<file path="config.mk">
export PLATFORM = asap7
export DESIGN_NAME = mc_luma_pred_buf_flat
export DESIGN_NICKNAME = d
export VERILOG_FILES = /design/src/rtl/mc_luma_pred_buf_pkg.sv /design/src/rtl/mc_luma_pred_buf_if.sv /design/src/rtl/mc_luma_pred_bank.sv /design/src/rtl/mc_luma_pred_buf.sv /design/src/flat_wrapper.sv
export SDC_FILE = /design/constraint.sdc
export NUM_CORES = 2
export LEC_CHECK = 0
export BUFFER_PORTS_ARGS = -buffer_cell BUFx2_ASAP7_75t_R
export CAP_MARGIN = 20
export CORE_ASPECT_RATIO = 0.9
export CORE_MARGIN = 2
export CORE_UTILIZATION = 45
export CORNER = BC
export DETAILED_ROUTE_END_ITERATION = 12
export PLACE_DENSITY = 0.6
export SLEW_MARGIN = 20
export SYNTH_ARGS = -nofsm -noshare
export SYNTH_HDL_FRONTEND = slang
export SYNTH_SLANG_ARGS = --single-unit
</file>
<file path="constraint.sdc">
# times in ps, capacitances in fF
create_clock -name clk_i -period 515 [get_ports clk_i]
set_input_delay 103 -clock clk_i [delete_from_list [all_inputs] [get_ports clk_i]]
set_output_delay 103 -clock clk_i [all_outputs]
set_load 0.5 [all_outputs]
</file>
<file path="src/rtl/mc_luma_pred_buf_pkg.sv">
// Shared encoder defines for the MC luma prediction buffer: pixel width and
// the MB-relative origin mapping of 8x4 write regions and 4x4 read blocks.
package mc_luma_pred_buf_pkg;

  localparam int BIT_DEPTH  = 8;
  localparam int MB_PIX     = 256;
  localparam int REGION_W   = 32 * BIT_DEPTH;
  localparam int BLK_W      = 16 * BIT_DEPTH;

  // Region a: x = a[1]*8, y = {a[2],a[0]}*4
  function automatic logic [3:0] region_x0(input logic [2:0] a);
    return {a[1], 3'b000};
  endfunction

  function automatic logic [3:0] region_y0(input logic [2:0] a);
    return {a[2], a[0], 2'b00};
  endfunction

  // Block b: 8x8 quadrant order, raster inside each quadrant
  function automatic logic [3:0] blk_x0(input logic [3:0] b);
    return {b[2], b[0], 2'b00};
  endfunction

  function automatic logic [3:0] blk_y0(input logic [3:0] b);
    return {b[3], b[1], 2'b00};
  endfunction

endpackage

</file>
<file path="src/rtl/mc_luma_pred_buf_if.sv">
// Write port from the MC luma stage and the 4x4 prediction handshake.
interface mc_luma_pred_buf_if;
  import mc_luma_pred_buf_pkg::*;

  logic                 luma_wren_i;
  logic [2:0]           luma_wraddr_i;
  logic [REGION_W-1:0]  luma_wrdata_i;
  logic                 pred_full_o;
  logic                 pred_valid_o;
  logic                 pred_ready_i;
  logic [3:0]           pred_blk_idx_o;
  logic [BLK_W-1:0]     pred_data_o;
  logic                 overflow_o;

  modport master (
    output luma_wren_i, luma_wraddr_i, luma_wrdata_i, pred_ready_i,
    input  pred_full_o, pred_valid_o, pred_blk_idx_o, pred_data_o, overflow_o
  );

  modport slave (
    input  luma_wren_i, luma_wraddr_i, luma_wrdata_i, pred_ready_i,
    output pred_full_o, pred_valid_o, pred_blk_idx_o, pred_data_o, overflow_o
  );

endinterface

</file>
<file path="src/rtl/mc_luma_pred_bank.sv">
// One 16x16 luma MB store: 8x4 region write port, combinational 4x4 block read.
module mc_luma_pred_bank
  import mc_luma_pred_buf_pkg::*;
(
  input  logic                clk_i,
  input  logic                we_i,
  input  logic [2:0]          waddr_i,
  input  logic [REGION_W-1:0] wdata_i,
  input  logic [3:0]          ridx_i,
  output logic [BLK_W-1:0]    rdata_o
);

  // Pixel (x,y) lives at {y,x}; no reset, contents are qualified by the full flags
  logic [BIT_DEPTH-1:0] mem [MB_PIX];

  logic [3:0] wx, wy, rx, ry;
  assign wx = region_x0(waddr_i);
  assign wy = region_y0(waddr_i);
  assign rx = blk_x0(ridx_i);
  assign ry = blk_y0(ridx_i);

  always_ff @(posedge clk_i) begin
    if (we_i) begin
      for (int k = 0; k < 4; k++) begin
        for (int i = 0; i < 8; i++) begin
          mem[{wy + 4'(k), wx + 4'(i)}] <= wdata_i[(k*8+i)*BIT_DEPTH +: BIT_DEPTH];
        end
      end
    end
  end

  always_comb begin
    rdata_o = '0;
    for (int r = 0; r < 4; r++) begin
      for (int c = 0; c < 4; c++) begin
        rdata_o[(4*r+c)*BIT_DEPTH +: BIT_DEPTH] = mem[{ry + 4'(r), rx + 4'(c)}];
      end
    end
  end

endmodule

</file>
<file path="src/rtl/mc_luma_pred_buf.sv">
// Ping-pong luma prediction buffer: collects eight 8x4 regions per MB and
// streams the MB out as sixteen 4x4 blocks, one per cycle.
module mc_luma_pred_buf
  import mc_luma_pred_buf_pkg::*;
(
  input  logic             clk_i,
  input  logic             rst_i,
  mc_luma_pred_buf_if.slave bus
);

  logic                   wbank, rbank;
  logic [1:0]             full;
  logic [2:0]             wcnt;
  logic [3:0]             ridx;
  logic                   ovf;
  logic [1:0][BLK_W-1:0]  rdata;

  logic wr_acc, wr_last, xfer, rd_last;
  assign wr_acc  = bus.luma_wren_i & ~full[wbank];
  assign wr_last = wr_acc & (wcnt == 3'd7);
  assign xfer    = full[rbank] & bus.pred_ready_i;
  assign rd_last = xfer & (ridx == 4'd15);

  for (genvar g = 0; g < 2; g++) begin : g_bank
    mc_luma_pred_bank u_bank (
      .clk_i   (clk_i),
      .we_i    (wr_acc && (wbank == 1'(g))),
      .waddr_i (bus.luma_wraddr_i),
      .wdata_i (bus.luma_wrdata_i),
      .ridx_i  (ridx),
      .rdata_o (rdata[g])
    );
  end

  always_ff @(posedge clk_i) begin
    if (rst_i) begin
      wbank <= 1'b0;
      rbank <= 1'b0;
      full  <= '0;
      wcnt  <= '0;
      ridx  <= '0;
      ovf   <= 1'b0;
    end else begin
      // wcnt and ridx wrap to zero on their last increment
      if (wr_acc)  wcnt  <= wcnt + 3'd1;
      if (wr_last) wbank <= ~wbank;
      if (xfer)    ridx  <= ridx + 4'd1;
      if (rd_last) rbank <= ~rbank;
      if (bus.luma_wren_i && full[wbank]) ovf <= 1'b1;
      // set and clear never hit the same bank: wbank != rbank while rbank is full
      for (int g = 0; g < 2; g++) begin
        if (wr_last && (wbank == 1'(g)))      full[g] <= 1'b1;
        else if (rd_last && (rbank == 1'(g))) full[g] <= 1'b0;
      end
    end
  end

  assign bus.pred_valid_o   = full[rbank];
  assign bus.pred_full_o    = &full;
  assign bus.pred_blk_idx_o = ridx;
  assign bus.pred_data_o    = rdata[rbank];
  assign bus.overflow_o     = ovf;

endmodule

</file>
<file path="src/flat_wrapper.sv">
// flat-port wrapper written by rule: the top's interface ports become plain ports
module mc_luma_pred_buf_flat import mc_luma_pred_buf_pkg::*;
  (clk_i, rst_i, bus_luma_wren_i, bus_luma_wraddr_i, bus_luma_wrdata_i, bus_pred_ready_i, bus_pred_full_o, bus_pred_valid_o, bus_pred_blk_idx_o, bus_pred_data_o, bus_overflow_o);
  mc_luma_pred_buf_if bus_i ();
  input  logic clk_i;
  input  logic rst_i;
  input wire logic [$bits(bus_i.luma_wren_i)-1:0] bus_luma_wren_i;
  input wire logic [$bits(bus_i.luma_wraddr_i)-1:0] bus_luma_wraddr_i;
  input wire logic [$bits(bus_i.luma_wrdata_i)-1:0] bus_luma_wrdata_i;
  input wire logic [$bits(bus_i.pred_ready_i)-1:0] bus_pred_ready_i;
  output wire logic [$bits(bus_i.pred_full_o)-1:0] bus_pred_full_o;
  output wire logic [$bits(bus_i.pred_valid_o)-1:0] bus_pred_valid_o;
  output wire logic [$bits(bus_i.pred_blk_idx_o)-1:0] bus_pred_blk_idx_o;
  output wire logic [$bits(bus_i.pred_data_o)-1:0] bus_pred_data_o;
  output wire logic [$bits(bus_i.overflow_o)-1:0] bus_overflow_o;
  assign bus_i.luma_wren_i = bus_luma_wren_i;
  assign bus_i.luma_wraddr_i = bus_luma_wraddr_i;
  assign bus_i.luma_wrdata_i = bus_luma_wrdata_i;
  assign bus_i.pred_ready_i = bus_pred_ready_i;
  assign bus_pred_full_o = bus_i.pred_full_o;
  assign bus_pred_valid_o = bus_i.pred_valid_o;
  assign bus_pred_blk_idx_o = bus_i.pred_blk_idx_o;
  assign bus_pred_data_o = bus_i.pred_data_o;
  assign bus_overflow_o = bus_i.overflow_o;
  mc_luma_pred_buf u_core (.clk_i(clk_i), .rst_i(rst_i), .bus(bus_i));
endmodule
</file>
# ---- Word-level counts from Yosys, hierarchy flattened
# Memory sizes are Yosys's and may differ from the RTL's. A register that Yosys moved wholly into a read port is not among the register bits.
# Index checks and enable logic that the tools add are counted.
dict set report totals {
  reg_bits 12
  mem_bits_rw 4096
  inputBits 263
  out_inout_bits 135
  wordCells 66
  mem_count 2
}
# memory words width rd rd_ports_with_merged_regs write_ports line_no
set memory_table {}
lappend memory_table {{u_core.g_bank[0].u_bank.mem} 256 8 16 1 32 mc_luma_pred_bank.sv:14} ;# logic [BIT_DEPTH-1:0] mem [MB_PIX];
lappend memory_table {{u_core.g_bank[1].u_bank.mem} 256 8 16 1 32 mc_luma_pred_bank.sv:14}
dict set report op_classes {
  n_addsub 18
  magnitude_cmp 2
  n_eq_ne 2
  muxes 18
  bitwise 7
  reduce_logical 10
}
# operator count
set op_table {}
lappend op_table {{128-bit 2-to-1 mux} 2}
lappend op_table {{4-bit by 2-bit adder with 4-bit output, second input constant} 8}
lappend op_table {{8-bit 2-to-1 mux} 4}
lappend op_table {{4-bit by 1-bit adder with 4-bit output, second input constant} 5}
lappend op_table {{4-bit by 3-bit adder with 4-bit output, second input constant} 4}
lappend op_table {{1-bit 2-to-1 mux} 12}
lappend op_table {{1-bit logical AND} 7}
lappend op_table {{1-bit AND} 4}
lappend op_table {{4-bit equality test, second input constant} 1}
lappend op_table {{1-bit by 2-bit < comparator with 1-bit output, second input constant} 2}
lappend op_table {{2-bit nonzero test} 2}
lappend op_table {{3-bit by 1-bit adder with 3-bit output, second input constant} 1}
lappend op_table {{3-bit equality test, second input constant} 1}
lappend op_table {{1-bit NOT} 3}
lappend op_table {{2-bit AND reduction} 1}

# ---- Longest topological paths before layout
dict set report depth {
  ltp_word 7
  mapped_depth 10
  mapped_depth_nobuf 6
}

# ---- Modules after synthesis
# From an unflattened synthesis, not the netlist that was laid out.
dict set report hier_totals {
  hier_cells 21048
  area_unflattened_um2 2681.466
}
# module instances cells_each area_per_inst_um2 seq_area_each_um2
set by_module_without_submodules {}
lappend by_module_without_submodules {mc_luma_pred_bank 2 10347 1324.039 597.197}
lappend by_module_without_submodules {mc_luma_pred_buf 1 354 33.388 3.499}

# ---- Worst setup path before layout
# Ideal clock, no wire load.
dict set report synth_timing {
  path_kind {register to output}
  from {register u_core.ridx[0] (netlist: u_core.bus.pred_blk_idx_o[0])}
  to {output port bus_pred_data_o[81]}
  t_arrival_ps 208.4
  t_required_ps 412.0
  path_slack_ps 203.6
  stages_incl_launch_ff 10
  path_buffers 4
  path_cell_list {DFFHQNx1 > BUFx6f > BUFx3 > BUFx4f > BUFx2 > NAND2x1 > OA211x2 > OR4x1 > AO21x1 > AND2x2}
}
dict set report synth_between {
  elab_chain_len 4
  word_cells_on_any_way 5
  cone_classes {add/sub (1); mux (2); memory (2)}
}
# element line_no
set synth_lines {}
lappend synth_lines {{start, declared} mc_luma_pred_buf.sv:14} ;# logic [3:0] ridx;
lappend synth_lines {{start signal, assigned} mc_luma_pred_buf.sv:47} ;# if (xfer) ridx <= ridx + 4'd1;
lappend synth_lines {{4-bit by 2-bit adder with 4-bit output *} mc_luma_pred_bank.sv:36} ;# rdata_o[(4*r+c)*BIT_DEPTH +: BIT_DEPTH] = mem[{ry + 4'(r), rx + 4'(c)}];
lappend synth_lines {{memory 256 x 8 bit} n/a}
lappend synth_lines {{128-bit 2-to-1 mux (not written as such) * (2 in a row)} mc_luma_pred_buf.sv:61} ;# assign bus.pred_data_o = rdata[rbank];
lappend synth_lines {{end, declared} flat_wrapper.sv:14} ;# output wire logic [$bits(bus_i.pred_data_o)-1:0] bus_pred_data_o;
# Every way passes the cells marked *; elsewhere a longest branch is shown, timed or not. The select of a mux whose other input is x is not followed.

# ---- Worst setup path after layout
dict set report layout_timing {
  from {register u_core.ridx[1] (netlist: u_core.bus.pred_blk_idx_o[1])}
  to {output port bus_pred_data_o[74]}
}
# The elaborated chain is that of the path after synthesis.

==> flow_metrics.py <==
metrics = {
    "status": {
        "run_status": "finished, violations left",
        "violations": "max-slew violations, negative setup slack",
    },
    "detailed_routing": {
        "firstDrtPassIters": 4,
        "drcViolationCount": 0,
        "first_iter_violations": 4522,
        "avgRoutedWirePerCell_um": 3.207,
        "finalWirelength_um": 72420,
        "ant_nets": 0,
        "vias": 188900,
        "via_per_inst": 8.364,
    },
    "global_route": {
        "grt_pass1_vias": 158000,
        "gr-usage-all-layers_pct": 12.28,
        "grt_max_degree": 127,
        "overflow": 0,
        "grt_pass1_wl_um": 101400,
    },
    "synth": {
        "synth.most_common_cell": "AO21x1",
        "synthTopCellsByCount": "AO21x1 (4,662), DFFHQNx1 (4,112), NOR2x1 (3,945)",
        "yosysUniqueCellTypes": 36,
        "postSynthAreaPerCell_um2": 0.1256,
        "netlist_area_um2": 2713,
        "yosysTopAreaCell": "DFFHQNx1",
        "synth_top_cell_area_share_pct": 44.20,
        "seq_area_frac_synth_pct": 44.20,
        "async_flop_share_pct": 0,
        "ys.flop_type": "DFFHQNx1",
        "synth_cells": 21610,
        "synth_nets": 21870,
        "ys_warn_count": 1,
        "ys_ff_latch": 4112,
        "netlist_top_cells_area": "DFFHQNx1 (44%), AO21x1 (15%), NOR2x1 (13%)",
    },
    "worst_setup_path": {
        "endpoint_kind": "output pin",
        "worstPathCellList": "BUFx6f -> BUFx6f -> BUFx3 -> OA21x2 -> OR4x1 -> AND3x1 -> OR2x2 -> BUFx2",
        "arrival_ps": 451,
        "required_ps": 412,
        "crit_type": "reg -> out",
        "cp_max_fo": 47,
        "path_common_cell": "BUFx6f",
        "startpoint_type": "flop",
        "slowest_stage": "DFFHQNx3",
        "max_stage_delay_ps": 52,
    },
    "placement": {
        "place_hpwl_um": 42690,
        "io_buffers": 397,
        "gp_congestion": 0.5631,
    },
    "die": {
        "fp.dieH_um": 77.66,
        "io_pins": 398,
        "die_area_um2": 6667,
        "core-area_um2": 6004,
        "die_x_um": 85.84,
        "start_util_pct": 45.18,
        "row_count": 272,
    },
    "cts": {
        "cts-root-buf": "BUFx16f",
        "path_clk_slew_ps": 23,
        "clock_latency_ps": 113,
        "cts_tree": "done",
        "numCtsBuffers": 212,
        "htreeDepth": 4,
        "cts_sinks": 4112,
        "cts_buffer_depth": 4,
    },
    "sta": {
        "min_period_over_period_pct": 107.6,
        "maxSlewViolCount": 15,
        "rsz0062_at_grt": "yes",
        "setup_tns_ps": -960.4,
        "setup_viol": 70,
        "worst_slew_pin_slew_ps": 345.4,
        "hold_slack_ps": 34.36,
        "layout_min_cycle_time_ps": 553.9,
        "skew_ps": 14.64,
        "slew_headroom_pct": -7.931,
        "fmax_mhz": 1805,
        "hold_viol": 0,
        "fin_ws_ps": -38.93,
    },
    "finish": {
        "nets": 21720,
        "drive_gt1_share_pct": 21.65,
        "area_delta_synth_final_pct": 6.397,
        "final_util_pct": 48.07,
        "antenna_cells": 0,
    },
    "power": {
        "power_density_nw_per_um2": 10600,
        "leakage_nw": 1991,
        "vdd_drop_max_mv": 4.572,
    },
    "job": {
        "cap_violations": 0,
    },
    "worst_hold_path": {
        "hold_class": "in -> reg",
    },
}
## cell type report
cell class                      instances  area, um^2
Clock inverter                         40       5.715
Timing Repair inverter                  1      0.3208
Timing Repair Buffer                 1639       167.4
Sequential cell                      4112        1199
Tap cell                              955       27.85
Multi-Input combinational cell      13920        1300
Clock buffer                          346       116.3
Fill cell                           30330        3118
Inverter                             1571       69.37
## state kept, by name, indices dropped and copies added (netlist names), named ones only
| register | count |
|---|---|
| u_core.bus.pred_blk_idx_o | 4 |
| u_core.bus.overflow_o | 1 |
| u_core.full | 2 |
| u_core.g_bank.u_bank.mem | 4096 |
| u_core.rbank | 1 |
| u_core.wbank | 1 |
| u_core.wcnt | 3 |
## routing by layer
layer  track usage [%]  wire length [um]  up-vias
M7                   0                 3        -
M6                   0                 0        2
M5               1.657              1466        8
M4               2.099              6543      828
M3               24.41             33830     9683
M2               31.53             30580   107100
M1                   -                 -    71250
## kinds of logic after synthesis
kind of cell | Yosys count | synth area share [%]
compound gates | 6926 | 25.05
xor+xnor | 4 | 0.02365
buf+inv | 3580 | 8.062
flops | 4112 | 44.20
simple gates | 6984 | 22.66
## repair_timing
| action | 4_1_cts | 5_1_grt |
|---|---|---|
| pin swaps | 105 | 94 |
| setup endpoints to repair | 128 | 121 |
| hold buffers | 361 | 0 |
| cloned | 21 | 22 |
| resized for setup | 273 | 108 |
| setup buffers | 74 | 23 |
| hold endpoints to repair | 3793 | 0 |
## critical path: cells and delay by family (launching register included)
kind                   cells  cell delay, ps
buffers and inverters      4              71
and+or+nand+nor            3              58
DFF                        1              52
AOI/OAI and AO/OA          1              50
## metrics by stage
stage	worst slack, ps	area, um^2	std cells	power [W]
after floorplan	203.6	2713	21610	0.01908
after CTS	-32.29	2873	22530	0.03068
after global routing	-71.28	2886	22580	0.03127
final	-38.93	2886	22580	0.03061
after global placement	49.06	2702	21680	0.01965
after detailed placement	50.59	2703	21690	0.01967
## worst paths after layout
path,start,endpoint,slack [ps],cells after the start
max reg2reg,u_core.full[0]$_SDFFE_PP0P_,u_core.g_bank[0].u_bank.mem[90][2]$_DFFE_PP_,94,5
min,bus_luma_wrdata_i[87],u_core.g_bank[1].u_bank.mem[90][7]$_DFFE_PP_,34,3
min reg2reg,u_core.g_bank[0].u_bank.mem[78][3]$_DFFE_PP_,u_core.g_bank[0].u_bank.mem[78][3]$_DFFE_PP_,45,2
max,u_core.bus.pred_blk_idx_o[1]$_SDFFE_PP0P_,bus_pred_data_o[74],-39,8
## layout by cell type, fill, tap and decap left out, drive strengths merged, types with 30 or more instances in the layout
cell type / synthesis / layout
INV: 1571 / 1602
AO21: 4662 / 4662
AND2: 414 / 415
OR3: 309 / 309
BUF: 2009 / 1985
NAND2: 1607 / 1608
OA21: 235 / 235
AO33: 30 / 30
NOR2: 3945 / 3945
OAI21: 52 / 52
OA211: 1672 / 1672
OR4: 241 / 241
AOI211: 110 / 110
DFFHQN: 4112 / 4112
OR2: 186 / 186
OA33: 46 / 46
AND3: 261 / 261
AOI21: 55 / 55
## power by group
part,internal [W],switching [W],total (W)
logic,0.00249,0.00170,0.00419
clock network,0.00676,0.00448,0.0112
registers,0.0142,0.00100,0.0152
(Power assumes the default switching activity.)
